`src/rtl/ex_mem_pipeline_reg_if.sv`:
```
// EX/MEM pipeline register bus: EX-stage inputs, MEM-side stall/flush,
// the upstream stall and the registered MEM-stage outputs.
interface ex_mem_pipeline_reg_if;
  logic        ex_valid;
  logic [4:0]  ex_alu_select;
  logic [31:0] ex_alu_result;
  logic [31:0] ex_rs2_data;
  logic [4:0]  ex_rd_addr;
  logic        ex_reg_write_en;
  logic        ex_mem_read;
  logic        ex_mem_write;
  logic [2:0]  ex_func3;
  logic        mem_stall;
  logic        flush;
  logic        ex_stall;
  logic        mem_valid;
  logic [31:0] mem_alu_result;
  logic [31:0] mem_rs2_data;
  logic [4:0]  mem_rd_addr;
  logic        mem_reg_write_en;
  logic        mem_mem_read;
  logic        mem_mem_write;
  logic [2:0]  mem_func3;

  // Pipeline side: drives the EX stage and MEM-side controls.
  modport master (
    output ex_valid, ex_alu_select, ex_alu_result, ex_rs2_data, ex_rd_addr,
           ex_reg_write_en, ex_mem_read, ex_mem_write, ex_func3,
           mem_stall, flush,
    input  ex_stall, mem_valid, mem_alu_result, mem_rs2_data, mem_rd_addr,
           mem_reg_write_en, mem_mem_read, mem_mem_write, mem_func3
  );

  // Register side.
  modport slave (
    input  ex_valid, ex_alu_select, ex_alu_result, ex_rs2_data, ex_rd_addr,
           ex_reg_write_en, ex_mem_read, ex_mem_write, ex_func3,
           mem_stall, flush,
    output ex_stall, mem_valid, mem_alu_result, mem_rs2_data, mem_rd_addr,
           mem_reg_write_en, mem_mem_read, mem_mem_write, mem_func3
  );
endinterface

```
`src/rtl/ex_mem_pipeline_reg.sv`:
```
// EX/MEM pipeline register with multi-cycle hold for M-extension ops.
//
// state   | meaning
// --------+-----------------------------------------------------------
// ST_PASS | normal flow; an M op seen here starts the hold
// ST_WAIT | M op held in EX; cnt counts remaining stall cycles
//
// M-extension op codes: MUL=16 MULH=17 MULHSU=18 MULHU=19
//                       DIV=20 DIVU=21 REM=22 REMU=23
module ex_mem_pipeline_reg #(
  parameter int unsigned MD_CYCLES = 2
) (
  input  logic                   clk,
  input  logic                   reset,
  ex_mem_pipeline_reg_if.slave   bus
);

  localparam logic [4:0] ALU_MUL    = 5'd16;
  localparam logic [4:0] ALU_MULH   = 5'd17;
  localparam logic [4:0] ALU_MULHSU = 5'd18;
  localparam logic [4:0] ALU_MULHU  = 5'd19;
  localparam logic [4:0] ALU_DIV    = 5'd20;
  localparam logic [4:0] ALU_DIVU   = 5'd21;
  localparam logic [4:0] ALU_REM    = 5'd22;
  localparam logic [4:0] ALU_REMU   = 5'd23;

  localparam logic       MD_EN   = (MD_CYCLES != 0);
  localparam logic [3:0] MD_LAST = (MD_CYCLES == 0) ? 4'd0 : 4'(MD_CYCLES - 1);

  typedef enum logic {ST_PASS, ST_WAIT} state_t;
  typedef enum logic [1:0] {ACT_HOLD, ACT_LOAD, ACT_BUBBLE} act_t;

  state_t      state, state_nxt;
  logic [3:0]  cnt, cnt_nxt;
  act_t        act;
  logic        is_md;
  logic        md_start;

  logic        valid_q;
  logic [31:0] alu_result_q;
  logic [31:0] rs2_data_q;
  logic [4:0]  rd_addr_q;
  logic        reg_write_en_q;
  logic        mem_read_q;
  logic        mem_write_q;
  logic [2:0]  func3_q;

  // Decode M-extension ops.
  always_comb begin
    is_md = 1'b0;
    case (bus.ex_alu_select)
      ALU_MUL, ALU_MULH, ALU_MULHSU, ALU_MULHU,
      ALU_DIV, ALU_DIVU, ALU_REM, ALU_REMU: is_md = 1'b1;
      default: is_md = 1'b0;
    endcase
  end

  assign md_start = (state == ST_PASS) & bus.ex_valid & is_md & MD_EN;

  // Upstream stall; forced low while reset is asserted.
  assign bus.ex_stall = reset & (bus.mem_stall |
                        (~bus.flush & (md_start | ((state == ST_WAIT) & (cnt != 4'd0)))));

  // Next state, counter and MEM register action, in priority order.
  always_comb begin
    state_nxt = state;
    cnt_nxt   = cnt;
    act       = ACT_HOLD;
    if (bus.mem_stall) begin
      if (bus.flush) begin
        state_nxt = ST_PASS;
        cnt_nxt   = 4'd0;
      end
    end else if (bus.flush) begin
      act       = ACT_BUBBLE;
      state_nxt = ST_PASS;
      cnt_nxt   = 4'd0;
    end else if (state == ST_PASS) begin
      if (md_start) begin
        act       = ACT_BUBBLE;
        cnt_nxt   = MD_LAST;
        state_nxt = ST_WAIT;
      end else begin
        act = ACT_LOAD;
      end
    end else if (cnt != 4'd0) begin
      act     = ACT_BUBBLE;
      cnt_nxt = cnt - 4'd1;
    end else begin
      act       = ACT_LOAD;
      state_nxt = ST_PASS;
    end
  end

  // State and counter registers.
  always_ff @(posedge clk or negedge reset) begin
    if (!reset) begin
      state <= ST_PASS;
      cnt   <= 4'd0;
    end else begin
      state <= state_nxt;
      cnt   <= cnt_nxt;
    end
  end

  // MEM-stage register: load, bubble (data kept) or hold.
  always_ff @(posedge clk or negedge reset) begin
    if (!reset) begin
      valid_q        <= 1'b0;
      alu_result_q   <= 32'd0;
      rs2_data_q     <= 32'd0;
      rd_addr_q      <= 5'd0;
      reg_write_en_q <= 1'b0;
      mem_read_q     <= 1'b0;
      mem_write_q    <= 1'b0;
      func3_q        <= 3'd0;
    end else begin
      case (act)
        ACT_LOAD: begin
          valid_q        <= bus.ex_valid;
          reg_write_en_q <= bus.ex_reg_write_en & bus.ex_valid;
          mem_read_q     <= bus.ex_mem_read & bus.ex_valid;
          mem_write_q    <= bus.ex_mem_write & bus.ex_valid;
          alu_result_q   <= bus.ex_alu_result;
          rs2_data_q     <= bus.ex_rs2_data;
          rd_addr_q      <= bus.ex_rd_addr;
          func3_q        <= bus.ex_func3;
        end
        ACT_BUBBLE: begin
          valid_q        <= 1'b0;
          reg_write_en_q <= 1'b0;
          mem_read_q     <= 1'b0;
          mem_write_q    <= 1'b0;
        end
        default: ;
      endcase
    end
  end

  assign bus.mem_valid        = valid_q;
  assign bus.mem_alu_result   = alu_result_q;
  assign bus.mem_rs2_data     = rs2_data_q;
  assign bus.mem_rd_addr      = rd_addr_q;
  assign bus.mem_reg_write_en = reg_write_en_q;
  assign bus.mem_mem_read     = mem_read_q;
  assign bus.mem_mem_write    = mem_write_q;
  assign bus.mem_func3        = func3_q;

endmodule

```
`src/flat_wrapper.sv`:
```
// flat-port wrapper written by rule: the top's interface ports become plain ports
module ex_mem_pipeline_reg_flat 
#(
  parameter int unsigned MD_CYCLES = 2
)
  (clk, reset, bus_ex_valid, bus_ex_alu_select, bus_ex_alu_result, bus_ex_rs2_data, bus_ex_rd_addr, bus_ex_reg_write_en, bus_ex_mem_read, bus_ex_mem_write, bus_ex_func3, bus_mem_stall, bus_flush, bus_ex_stall, bus_mem_valid, bus_mem_alu_result, bus_mem_rs2_data, bus_mem_rd_addr, bus_mem_reg_write_en, bus_mem_mem_read, bus_mem_mem_write, bus_mem_func3);
  ex_mem_pipeline_reg_if bus_i ();
  input  logic clk;
  input  logic reset;
  input wire logic [$bits(bus_i.ex_valid)-1:0] bus_ex_valid;
  input wire logic [$bits(bus_i.ex_alu_select)-1:0] bus_ex_alu_select;
  input wire logic [$bits(bus_i.ex_alu_result)-1:0] bus_ex_alu_result;
  input wire logic [$bits(bus_i.ex_rs2_data)-1:0] bus_ex_rs2_data;
  input wire logic [$bits(bus_i.ex_rd_addr)-1:0] bus_ex_rd_addr;
  input wire logic [$bits(bus_i.ex_reg_write_en)-1:0] bus_ex_reg_write_en;
  input wire logic [$bits(bus_i.ex_mem_read)-1:0] bus_ex_mem_read;
  input wire logic [$bits(bus_i.ex_mem_write)-1:0] bus_ex_mem_write;
  input wire logic [$bits(bus_i.ex_func3)-1:0] bus_ex_func3;
  input wire logic [$bits(bus_i.mem_stall)-1:0] bus_mem_stall;
  input wire logic [$bits(bus_i.flush)-1:0] bus_flush;
  output wire logic [$bits(bus_i.ex_stall)-1:0] bus_ex_stall;
  output wire logic [$bits(bus_i.mem_valid)-1:0] bus_mem_valid;
  output wire logic [$bits(bus_i.mem_alu_result)-1:0] bus_mem_alu_result;
  output wire logic [$bits(bus_i.mem_rs2_data)-1:0] bus_mem_rs2_data;
  output wire logic [$bits(bus_i.mem_rd_addr)-1:0] bus_mem_rd_addr;
  output wire logic [$bits(bus_i.mem_reg_write_en)-1:0] bus_mem_reg_write_en;
  output wire logic [$bits(bus_i.mem_mem_read)-1:0] bus_mem_mem_read;
  output wire logic [$bits(bus_i.mem_mem_write)-1:0] bus_mem_mem_write;
  output wire logic [$bits(bus_i.mem_func3)-1:0] bus_mem_func3;
  assign bus_i.ex_valid = bus_ex_valid;
  assign bus_i.ex_alu_select = bus_ex_alu_select;
  assign bus_i.ex_alu_result = bus_ex_alu_result;
  assign bus_i.ex_rs2_data = bus_ex_rs2_data;
  assign bus_i.ex_rd_addr = bus_ex_rd_addr;
  assign bus_i.ex_reg_write_en = bus_ex_reg_write_en;
  assign bus_i.ex_mem_read = bus_ex_mem_read;
  assign bus_i.ex_mem_write = bus_ex_mem_write;
  assign bus_i.ex_func3 = bus_ex_func3;
  assign bus_i.mem_stall = bus_mem_stall;
  assign bus_i.flush = bus_flush;
  assign bus_ex_stall = bus_i.ex_stall;
  assign bus_mem_valid = bus_i.mem_valid;
  assign bus_mem_alu_result = bus_i.mem_alu_result;
  assign bus_mem_rs2_data = bus_i.mem_rs2_data;
  assign bus_mem_rd_addr = bus_i.mem_rd_addr;
  assign bus_mem_reg_write_en = bus_i.mem_reg_write_en;
  assign bus_mem_mem_read = bus_i.mem_mem_read;
  assign bus_mem_mem_write = bus_i.mem_mem_write;
  assign bus_mem_func3 = bus_i.mem_func3;
  ex_mem_pipeline_reg #(.MD_CYCLES(MD_CYCLES)) u_core (.clk(clk), .reset(reset), .bus(bus_i));
endmodule
```
`config.mk`:
```
export PLATFORM = asap7
export DESIGN_NAME = ex_mem_pipeline_reg_flat
export DESIGN_NICKNAME = d
export VERILOG_FILES = /design/src/rtl/ex_mem_pipeline_reg_if.sv /design/src/rtl/ex_mem_pipeline_reg.sv /design/src/flat_wrapper.sv
export SDC_FILE = /design/constraint.sdc
export NUM_CORES = 1
export LEC_CHECK = 0
export BUFFER_PORTS_ARGS = -buffer_cell BUFx2_ASAP7_75t_R
export CAP_MARGIN = 25
export CELL_PAD_IN_SITES_DETAIL_PLACEMENT = 0
export CELL_PAD_IN_SITES_GLOBAL_PLACEMENT = 2
export CORE_MARGIN = 3
export CORE_UTILIZATION = 35
export CORNER = BC
export CTS_CLUSTER_SIZE = 24
export DETAILED_ROUTE_END_ITERATION = 8
export PLACE_DENSITY = 0.84
export SLEW_MARGIN = 20
export SYNTH_ARGS = -nofsm -noshare
export SYNTH_HDL_FRONTEND = slang
export SYNTH_SLANG_ARGS = --single-unit
```
`constraint.sdc`:
```
# times in ps, capacitances in fF
create_clock -name clk -period 500 [get_ports clk]
set_input_delay 75 -clock clk [delete_from_list [all_inputs] [get_ports clk]]
set_output_delay 75 -clock clk [all_outputs]
set_load 2 [all_outputs]
```
## Word-level counts from Yosys, hierarchy flattened

Memories as Yosys holds them, arrays and structs flattened.
Index checks and enable logic that the tools add are counted.
Widths: inputs -> output; s select.

- Add/subtract/negate cells: 1
- Eq/ne operators: 4
- Mux-type cells: 21
- Bitwise operators: 12
- Reductions and logical operators: 4

Operator list:

| cell | number |
|---|---|
| $mux 4 | 6 |
| $mux 2 | 5 |
| $and 1x1->1 | 8 |
| $pmux 1 s2 | 4 |
| $mux 1 | 6 |
| $reduce_bool 4->1 | 1 |
| $sub 4x1->4 const B | 1 |
| $ne 3x3->1 const B | 1 |
| $reduce_and 3->1 | 1 |
| $reduce_bool 3->1 | 1 |
| $eq 2x1->1 const B | 1 |
| $eq 2x2->1 const B | 1 |
| $ne 2x1->1 const B | 1 |
| $not 1->1 | 2 |
| $or 1x1->1 | 2 |
| $reduce_bool 2->1 | 1 |

- Bits in registers: 81
- ROM bits: 32
- Output and inout port bits: 77
- Memories kept: 1

Memories:

| memory | words | width | read ports | clocked after Yosys merged registers in | wr ports | line | text |
|---|---|---|---|---|---|---|---|
| (no name shown) | 32 | 1 | 1 | 0 | 0 | ex_mem_pipeline_reg.sv:51 | `case (bus.ex_alu_select)` |

## Depth between registers and ports, before layout

Gate-level depths: netlist of run 1.

- Word-level depth: 9
- Mapped depth: 6

## Worst setup path before layout of run 1

OpenSTA, ideal clock, no wires.

- Path type: reg-to-output
- Start: reg u_core.cnt[0]
- End: out bus_ex_stall
- Data arrival time: 167.0 ps
- Slack: 258.0 ps
- Stages on the path, launching flop included: 7
- Path buffers: 2
- Cells stage by stage: DFFASRHQNx1 -> AND4x2 -> NOR2x2 -> BUFx12f -> BUFx6f -> OA21x2 -> OA21x2

- Longest elaborated chain between the ends: 6

Ends and longest elaborated chain:

| what | line | text |
|---|---|---|
| from (decl) | ex_mem_pipeline_reg.sv:34 | `logic [3:0] cnt, cnt_nxt;` |
| from (signal assigned) | ex_mem_pipeline_reg.sv:102 | `cnt <= cnt_nxt;` |
| $reduce_bool 4->1 | ex_mem_pipeline_reg.sv:62 | `(~bus.flush & (md_start \| ((state == ST_WAIT) & (cnt != 4'd0)))));` |
| $and 1x1->1 | ex_mem_pipeline_reg.sv:62 |  |
| $or 1x1->1 | ex_mem_pipeline_reg.sv:62 |  |
| $and 1x1->1 | ex_mem_pipeline_reg.sv:62 |  |
| $or 1x1->1 | ex_mem_pipeline_reg.sv:61 | `assign bus.ex_stall = reset & (bus.mem_stall \|` |
| $and 1x1->1 | ex_mem_pipeline_reg.sv:61 |  |
| to (decl) | flat_wrapper.sv:21 | `output wire logic [$bits(bus_i.ex_stall)-1:0] bus_ex_stall;` |

No other way between the ends.

## Final worst setup path of run 1

Ends and elaborated chain as after synthesis.

==> out/results.md, run 1 <==
- **mean cell area of the mapped netlist** 0.150 um2
- **width of the chip** 18.7 um
- **global route overflow** 0
- **leakage power total** 34.0 nW
- **via count of the first global-routing pass** 4043
- **post-layout worst setup margin** 152 ps
- **mapped cell area** 56.1 um2
- **maximum number of buffers from clock root to sink** 2
- **number of cell rows** 46
- **vias after detailed routing** 4397
- **dominant cells by area after synthesis** DFFASRHQNx1 55%, OA21x2 14%, OR4x1 13%
- **start of the worst register-to-register path** u_core.cnt[0]$_DFFE_PN0P_
- **final critical path time including I/O delays and setup** 348 ps
- **Antenna Nets Post-Route** 0
- **largest net degree at the start of global routing** 74
- **y dimension of the die** 18.7 um
- **flop-to-flop setup slack** 236 ps
- **worst slew slack as a fraction of its limit** 41.7%
- **delay-heaviest family, CP** buffers and inverters
- **M3 wire length** 694 um
- **latest clock arrival within the worst-skew pair** 47 ps
- **wire length per cell** 2.47 um
- **clock tree from TritonCTS** built
- **count of warnings emitted by yosys** 1
- **worst endpoint required time** 425 ps
- **Setup violations, final** 0
- **CTS resizes** 0
- **mean number of vias per cell** 6.39
- **max-cap violations** 0
- **number of buffer and inverter instances along the worst setup path** 2
- **clock net sink count** 81
- **type of element capturing the critical path** output port
- **worst hold-check path type** input pin to flop
- **global-route wire length before repair** 2.47 mm
- **dominant register cell in the synthesized netlist** DFFASRHQNx1
- **post-synth cell types** 26
- **router iterations before antenna repair** 4
- **min-delay src** bus_ex_reg_write_en
- **power density of the placed cells** 8160 nW/um2
- **diodes inserted** 0
- **hold bufs inserted after CTS** 0
- **count of port buffers added during placement** 158
- **Hold Crit Depth** 2
- **count of state elements after synthesis** 81
- **CTS Root Buffer Type** BUFx4
- **data arrival time of the critical path** 273 ps
- **share of the clock period used by the worst path after layout** 69.6%
- **final-report hold violation count** 0
- **cell count after synthesis** 373
- **RSZ-0062 raised after global routing** no
- **standard cell core area** 157 um2
- **HPWL Detailed** 1.23 mm
- **final sum of negative setup slack** 0 ps
- **Post-Route WL** 1.70 mm
- **transition time of the tightest slew-check pin** 187 ps
- **post-synthesis to final-layout area growth** 28.8%
- **Iteration-0 DRC Markers** 107
- **M4 wire length** 225 um
- **number of CTS-inserted buffers** 9
- **fraction of final layout cells sized beyond drive strength 1** 45.5%
- **maximum fanout along the worst path** 73
- **share of synthesized area occupied by flip-flops and latches** 54.7%
- **effective utilization at floorplan** 35.8%
- **Total Nets Final** 678
- **area leader, netlist** DFFASRHQNx1
- **number of post-CTS setup repair buffers** 0
- **gp weighted congestion** 0.541
- **DRT M2 WL** 564 um
- **Peak Freq** 2880 MHz
- **slowest stage cell, crit path** DFFASRHQNx1
- **Worst Skew** 2.95 ps
- **fraction of post-synthesis cell area in the top cell type by area** 54.7%
- **Worst Hold End** u_core.bus.mem_reg_write_en$_DFFE_PN0P_
- **startpoint type of the worst setup path** flop
- **Worst Reg2Reg Path Length in Cells** 5
- **clock transition time at the flip-flop clock pins of the worst setup and hold paths** 17 ps
- **worst reg2reg endpoint** u_core.bus.mem_alu_result[17]$_DFFE_PN0P_
- **number of placed I/O pins** 162
- **highest cell delay on the worst timing path** 56 ps
- **H-Tree Level Count** 3
- **outcome** complete, no violations
- **cell types with the highest counts after synthesis** 81 x DFFASRHQNx1, 81 x INVx1, 75 x OA21x2
- **post-synthesis async set-or-reset flop share** 100%
- **type of the setup path with the least slack** flop to output port
- **critical path, cell by cell** AND4x2 -> NOR2x2 -> BUFx3 -> OA21x2 -> OA21x2 -> BUFx2
- **number of max-slew violations in the final report** 0
- **cell repeated most along the worst path** OA21x2
- **Die Area** 348 um2
- **post-placement setup slack** 191 ps
- **worst supply voltage drop on vdd** 1.85 mV
- **gr usage total** 5.78%
- **total DRC errors in the routed layout** 0
-- routing by layer --
layer / up-vias / part of all wire, % / track usage, %
M1: 1615 / - / -
M2: 2381 / 33 / 11.0
M3: 273 / 41 / 9.62
M4: 116 / 13 / 3.63
M5: 6 / 13 / 4.73
M6: 6 / 0 / 0
M7: - / 0 / 0
-- worst max-delay path by stage --
stage	end	slack, ps	startpoint	depth (start not counted)
global placement	bus_ex_stall	193	u_core.cnt[0]$_DFFE_PN0P_	6
detailed placement	bus_ex_stall	191	u_core.cnt[0]$_DFFE_PN0P_	6
CTS	bus_ex_stall	138	u_core.cnt[0]$_DFFE_PN0P_	6
global route	bus_ex_stall	139	u_core.cnt[0]$_DFFE_PN0P_	6
finish	bus_ex_stall	152	u_core.cnt[0]$_DFFE_PN0P_	6
floorplan	bus_ex_stall	258	u_core.cnt[0]$_DFFE_PN0P_	6
-- layout make-up --
cell class | count | area, um2
repair buffers | 163 | 12.0
multi-input cells | 176 | 18.4
well taps | 92 | 2.68
fillers | 839 | 84.6
inverters | 81 | 3.54
flip-flops and latches | 81 | 30.7
clock buffers | 14 | 1.44
tie cells | 81 | 3.54
-- cells by family after synthesis --
kind of cell	synth area share (%)
xor gates and xnor gates	0.286
buffers and inverters	12.5
DFF	54.7
AOI/OAI and AO/OA	15.5
other	0.0779
and+or+nand+nor	17.0
-- through the flow --
stage / instance area (um2) / std cells / hold WS [ps] / total power [mW] / utilization (%)
finish: 72.3 / 688 / 42.2 / 0.590 / 46.1
global route: 72.3 / 688 / 38.3 / 0.612 / 46.1
CTS: 72.3 / 688 / 39.2 / 0.596 / 46.1
detailed placement: 70.9 / 674 / 46.7 / 0.453 / 45.2
global placement: 70.9 / 674 / 46.1 / 0.453 / 45.2
floorplan: 59.6 / 453 / 51.6 / 0.381 / -
-- flip-flops by register name, indices dropped and copies added (netlist names) --
| signal | count |
|---|---|
| u_core.bus.mem_rd_addr | 5 |
| u_core.bus.mem_valid | 1 |
| u_core.bus.mem_func3 | 3 |
| u_core.cnt | 4 |
| u_core.bus.mem_mem_write | 1 |
| u_core.state | 1 |
| u_core.bus.mem_reg_write_en | 1 |
| u_core.bus.mem_mem_read | 1 |
| u_core.bus.mem_rs2_data | 32 |
| u_core.bus.mem_alu_result | 32 |
-- where the power goes --
| group | internal (mW) | switching, mW | leakage, nW |
|---|---|---|---|
| sequential | 0.254 | 0.0106 | 9.76 |
| clock | 0.0666 | 0.0778 | 1.09 |
| combinational | 0.0881 | 0.0929 | 23.1 |
-- layout by cell type (no fill, tap or decap) --
master       instances
BUFx4                9
BUFx6f               1
OAI21x1              2
XNOR2x2              1
BUFx3                4
AO22x1               1
NAND2x1              3
DFFASRHQNx1         81
OR3x4                1
BUFx2              162
INVx1               81
AND4x2               3
OR2x2                3
AO21x1               1
OA21x2              75
NOR2x2               1
AND2x2               1
OR4x2                4
OR3x2                2
AO32x1               3
NOR3x2               1
BUFx12               1
OA211x2              2
OR4x1               71
TIEHIx1             81
NOR2x1               1
No activity file was read; power rests on OpenSTA's default activity.
==> run 2: changes to the inputs <==
--- a/config.mk
+++ b/config.mk
@@ -10,11 +10,11 @@
 export CELL_PAD_IN_SITES_DETAIL_PLACEMENT = 0
 export CELL_PAD_IN_SITES_GLOBAL_PLACEMENT = 2
 export CORE_MARGIN = 3
-export CORE_UTILIZATION = 35
+export CORE_UTILIZATION = 32
 export CORNER = BC
 export CTS_CLUSTER_SIZE = 24
 export DETAILED_ROUTE_END_ITERATION = 8
-export PLACE_DENSITY = 0.84
+export PLACE_DENSITY = 0.78
 export SLEW_MARGIN = 20
 export SYNTH_ARGS = -nofsm -noshare
 export SYNTH_HDL_FRONTEND = slang
==> constraint.sdc (replaced) <==
# times in ps, capacitances in fF
create_clock -name clk -period 330 [get_ports clk]
set_input_delay 49.5 -clock clk [delete_from_list [all_inputs] [get_ports clk]]
set_output_delay 49.5 -clock clk [all_outputs]
set_load 2 [all_outputs]
==> out/results.md, run 2 (synthesis gave the netlist of run 1 again) <==
- **maximum fanout along the worst path** 24
- **final-report hold violation count** 0
- **total DRC errors in the routed layout** 0
- **final critical path time including I/O delays and setup** 287 ps
- **Post-Route WL** 1.71 mm
- **Iteration-0 DRC Markers** 45
- **post-synthesis to final-layout area growth** 30.1%
- **fraction of final layout cells sized beyond drive strength 1** 45.7%
- **cell count after placement** 679
- **mean number of vias per cell** 6.39
- **outcome** complete, no violations
- **effective utilization at floorplan** 32.9%
- **HPWL Detailed** 1.27 mm
- **Worst Skew** 3.25 ps
- **CTS Root Buffer Type** BUFx4
- **final sum of negative setup slack** 0 ps
- **global route overflow** 0
- **core occupancy in the finished layout** 42.8%
- **clock transition time at the flip-flop clock pins of the worst setup and hold paths** 19 ps
- **number of cells on the critical path** 4
- **clock tree from TritonCTS** built
- **most common cell after layout, fill and taps aside** BUFx2
- **number of filler instances in the final layout** 904
- **type of the setup path with the least slack** flop to output port
- **global-route wire length before repair** 2.45 mm
- **count of port buffers added during placement** 158
- **type of element capturing the critical path** output port
- **RSZ-0062 raised after global routing** no
- **wire length per cell** 2.46 um
- **number of placed I/O pins** 162
- **number of cells in the finished layout apart from fillers** 695
- **share of the clock period used by the worst path after layout** 87.0%
- **delay-heaviest family, CP** simple AND/OR/NAND/NOR gates
- **latest clock arrival within the worst-skew pair** 48 ps
- **leakage power total** 34.5 nW
- **total cell area at the placement stage** 71.1 um2
- **slowest stage cell, crit path** AND4x2
- **data arrival time of the critical path** 238 ps
- **diodes inserted** 0
- **number of cell rows** 48
- **Worst Reg2Reg Path Length in Cells** 5
- **power density of the placed cells** 12900 nW/um2
- **clock net sink count** 81
- **CTS resizes** 0
- **highest cell delay on the worst timing path** 65 ps
- **via count of the first global-routing pass** 4045
- **standard cell core area** 171 um2
- **worst slew slack as a fraction of its limit** 43.8%
- **maximum number of buffers from clock root to sink** 2
- **cell repeated most along the worst path** OA21x2
- **Peak Freq** 3480 MHz
- **H-Tree Level Count** 3
- **Total Nets Final** 679
- **number of max-slew violations in the final report** 0
- **hold bufs inserted after CTS** 0
- **startpoint type of the worst setup path** flop
- **worst hold-check path type** input pin to asynchronous set/reset pin
- **number of post-CTS setup repair buffers** 0
- **Setup violations, final** 0
- **largest net degree at the start of global routing** 73
- **transition time of the tightest slew-check pin** 180 ps
- **vias after detailed routing** 4438
- **worst supply voltage drop on vdd** 2.77 mV
- **commonest non-fill, non-tap cells in the layout** 159 x BUFx2, 81 x INVx1, 81 x DFFASRHQNx1, 81 x TIEHIx1, 75 x OA21x2
- **Antenna Nets Post-Route** 0
- **router iterations before antenna repair** 3
- **number of CTS-inserted buffers** 9
- **number of buffer and inverter instances along the worst setup path** 1
- **max-cap violations** 0
- **final design area excluding fillers** 73.0 um2
- **gr usage total** 5.42%
- **Die Area** 370 um2
- **critical path, cell by cell** AND4x2 -> OA21x2 -> OA21x2 -> BUFx2
- **gp weighted congestion** 0.517
- **width of the chip** 19.2 um
- **y dimension of the die** 19.2 um
- **worst endpoint required time** 281 ps
run 2: cell types whose count changed in the layout (fill, tap and decap cells not counted), sizes merged:
cell | previous run | this run
INV | 81 | 84
run 2: metal layers:
metal  GRT usage (%)  wire, um
M2              10.3       584
M3              8.89       676
M4              3.77       248
M5              4.26       204
M6                 0         0
M7                 0         0
run 2: area by class of cell:
type / instances / area [um2] / area share (%)
tap: 96 / 2.80 / 3.83
inverter: 81 / 3.54 / 4.85
clock buffer: 13 / 1.69 / 2.32
clock inverter: 3 / 0.233 / 0.320
timing repair buffer: 164 / 12.1 / 16.6
tie: 81 / 3.54 / 4.85
sequential: 81 / 30.7 / 42.1
multi-input combinational: 176 / 18.4 / 25.2
run 2: report_power, final:
| group | switching, mW | total, mW | leakage (nW) | internal [mW] |
|---|---|---|---|---|
| clock | 0.130 | 0.265 | 1.58 | 0.135 |
| combinational | 0.140 | 0.274 | 23.2 | 0.134 |
| sequential | 0.0163 | 0.401 | 9.76 | 0.384 |
run 2: worst paths after layout:
path,startpoint,slack (ps),endpoint
max in group asynchronous,reset,201,u_core.bus.mem_rs2_data[0]$_DFFE_PN0P_
setup reg to reg,u_core.cnt[0]$_DFFE_PN0P_,58,u_core.bus.mem_alu_result[17]$_DFFE_PN0P_
hold / removal,reset,13,u_core.bus.mem_mem_read$_DFFE_PN0P_
setup / recovery,u_core.state$_DFFE_PN0P_,43,bus_ex_stall
min in group clk,bus_ex_mem_read,15,u_core.bus.mem_mem_read$_DFFE_PN0P_
hold reg to reg,u_core.bus.mem_mem_read$_DFFE_PN0P_,47,u_core.bus.mem_mem_read$_DFFE_PN0P_
run 2: stage by stage:
step	power, mW	hold WS [ps]	setup WS [ps]
detailed placement	0.687	47.0	80.2
global route	0.974	10.8	32.4
finish	0.939	13.2	42.8
floorplan	0.577	32.6	113
CTS	0.951	12.3	36.5
global placement	0.687	46.2	82.3
==> run 3: changes to the inputs <==
==> constraint.sdc (replaced) <==
# times in ps, capacitances in fF
create_clock -name clk -period 278 [get_ports clk]
set_input_delay 41.7 -clock clk [delete_from_list [all_inputs] [get_ports clk]]
set_output_delay 41.7 -clock clk [all_outputs]
set_load 2 [all_outputs]
==> out/results.md, run 3 (synthesis gave the netlist of run 1 again) <==
- **commonest non-fill, non-tap cells in the layout** 160 x BUFx2, 81 x INVx1, 81 x DFFASRHQNx1, 81 x TIEHIx1, 75 x OA21x2
- **count of port buffers added during placement** 158
- **most common cell after layout, fill and taps aside** BUFx2
- **outcome** complete, no violations
- **share of power burned in registers** 42.4%
- **part of the power in the clock network** 28.4%
- **via count of the first global-routing pass** 4117
- **latest clock arrival within the worst-skew pair** 49 ps
- **worst supply voltage drop on vdd** 2.86 mV
- **diodes inserted** 0
- **global-route wire length before repair** 2.51 mm
- **final critical path time including I/O delays and setup** 254 ps
- **worst reg2reg endpoint** u_core.bus.mem_func3[0]$_DFFE_PN0P_
- **HPWL Detailed** 1.28 mm
- **maximum number of buffers from clock root to sink** 2
- **M3 wire length** 660 um
- **CTS resizes** 0
- **PnR Total Power** 1.12 mW
- **y dimension of the die** 19.2 um
- **router iterations before antenna repair** 3
- **clock net sink count** 81
- **wire length per cell** 2.48 um
- **number of cell rows** 48
- **final sum of negative setup slack** 0 ps
- **clock transition time at the flip-flop clock pins of the worst setup and hold paths** 20 ps
- **Iteration-0 DRC Markers** 112
- **vias after detailed routing** 4454
- **Hold Crit Depth** 2
- **number of placed I/O pins** 162
- **type of element capturing the critical path** output port
- **Peak Freq** 3930 MHz
- **startpoint type of the worst setup path** flop
- **mean number of vias per cell** 6.35
- **transition time of the tightest slew-check pin** 221 ps
- **H-Tree Level Count** 3
- **net switching power of the design** 344 uW
- **Internal** 777 uW
- **worst hold-check path type** input pin to flop
- **total cell area at the placement stage** 71.4 um2
- **max-cap violations** 0
- **core occupancy in the finished layout** 43.1%
- **number of max-slew violations in the final report** 0
- **clock tree from TritonCTS** built
- **Setup violations, final** 0
- **Worst Reg2Reg Path Length in Cells** 5
- **flop-to-flop setup slack** 52 ps
- **switching fraction of total power** 30.7%
- **effective utilization at floorplan** 32.9%
- **width of the chip** 19.2 um
- **worst setup path startpoint** u_core.cnt[0]$_DFFE_PN0P_
- **combinational share of power** 29.3%
- **final-report hold violation count** 0
- **worst endpoint required time** 236 ps
- **share of the clock period used by the worst path after layout** 91.5%
- **worst slew slack as a fraction of its limit** 30.9%
- **fraction of final layout cells sized beyond drive strength 1** 46.3%
- **data arrival time of the critical path** 213 ps
- **min-delay src** bus_ex_reg_write_en
- **CTS Root Buffer Type** BUFx4
- **type of the setup path with the least slack** flop to output port
- **gr usage total** 5.57%
- **global route overflow** 0
- **Worst Hold End** u_core.bus.mem_reg_write_en$_DFFE_PN0P_
- **largest net degree at the start of global routing** 82
- **gp weighted congestion** 0.528
- **RSZ-0062 raised after global routing** no
- **post-synthesis to final-layout area growth** 31.2%
- **Post-Route WL** 1.74 mm
- **Total Nets Final** 685
- **M4 wire length** 272 um
- **number of CTS-inserted buffers** 9
- **Die Area** 370 um2
- **final design area excluding fillers** 73.6 um2
- **power density of the placed cells** 15200 nW/um2
- **DRT M2 WL** 593 um
- **leakage power total** 35.1 nW
- **total DRC errors in the routed layout** 0
- **standard cell core area** 171 um2
- **Antenna Nets Post-Route** 0
- **start of the worst register-to-register path** u_core.state$_DFFE_PN0P_
- **maximum fanout along the worst path** 6
- **Worst Skew** 4.11 ps
==> run 3: power groups by stage <==
| stage | logic [mW] | clock network [mW] | registers (mW) |
|---|---|---|---|
| finish | 0.328 | 0.318 | 0.475 |
| global route | 0.349 | 0.337 | 0.478 |
| CTS | 0.333 | 0.323 | 0.475 |
| detailed placement | 0.331 | 0 | 0.486 |
| global placement | 0.330 | 0 | 0.486 |
| floorplan | 0.202 | 0 | 0.484 |
==> run 3: metrics by stage <==
step / cells / worst slack, ps / hold slack [ps]
2_1_floorplan: 453 / 69.3 / 24.8
3_3_place_gp: 681 / 38.6 / 46.3
3_5_place_dp: 681 / 37.5 / 46.5
4_1_cts: 697 / 0.299 / 4.77
5_1_grt: 701 / 15.5 / 2.33
6_report: 701 / 23.6 / 6.67
==> run 3: worst max-delay path, stage by stage, from the launching register on <==
cell and delay [ps]:
DFFASRHQNx1 57, AND4x2 37, NOR2x2 15, OA21x2 22, OA21x2 17, BUFx2 16
==> run 3: what timing repair did <==
| item | CTS | global route |
|---|---|---|
| hold buffers | 0 | 1 |
| setup buffers | 0 | 3 |
| hold endpoints to repair | 0 | 1 |
| setup endpoints to repair | 0 | 1 |
==> run 3: routing by layer <==
metal  GRT usage [%]  up-vias
M7                 0        -
M6                 0        2
M5              4.23        6
M1                 -     1631
M2              11.1     2411
M3              8.58      294
M4              4.13      110
==> run 3: layout make-up <==
class	count	area, um2
Timing Repair Buffer	170	12.7
Fill cell	940	97.1
Tap cell	96	2.80
Clock inverter	3	0.233
Multi-Input combinational cell	176	18.4
Inverter	81	3.54
Tie cell	81	3.54
Clock buffer	13	1.69
Sequential cell	81	30.7
==> run 3: worst max path at each step <==
| stage | depth (start not counted) | to |
|---|---|---|
| after floorplan | 6 | bus_ex_stall |
| after global placement | 4 | u_core.bus.mem_reg_write_en$_DFFE_PN0P_ |
| after detailed placement | 4 | u_core.bus.mem_reg_write_en$_DFFE_PN0P_ |
| after CTS | 4 | bus_ex_stall |
| after global routing | 5 | bus_ex_stall |
| final | 5 | bus_ex_stall |
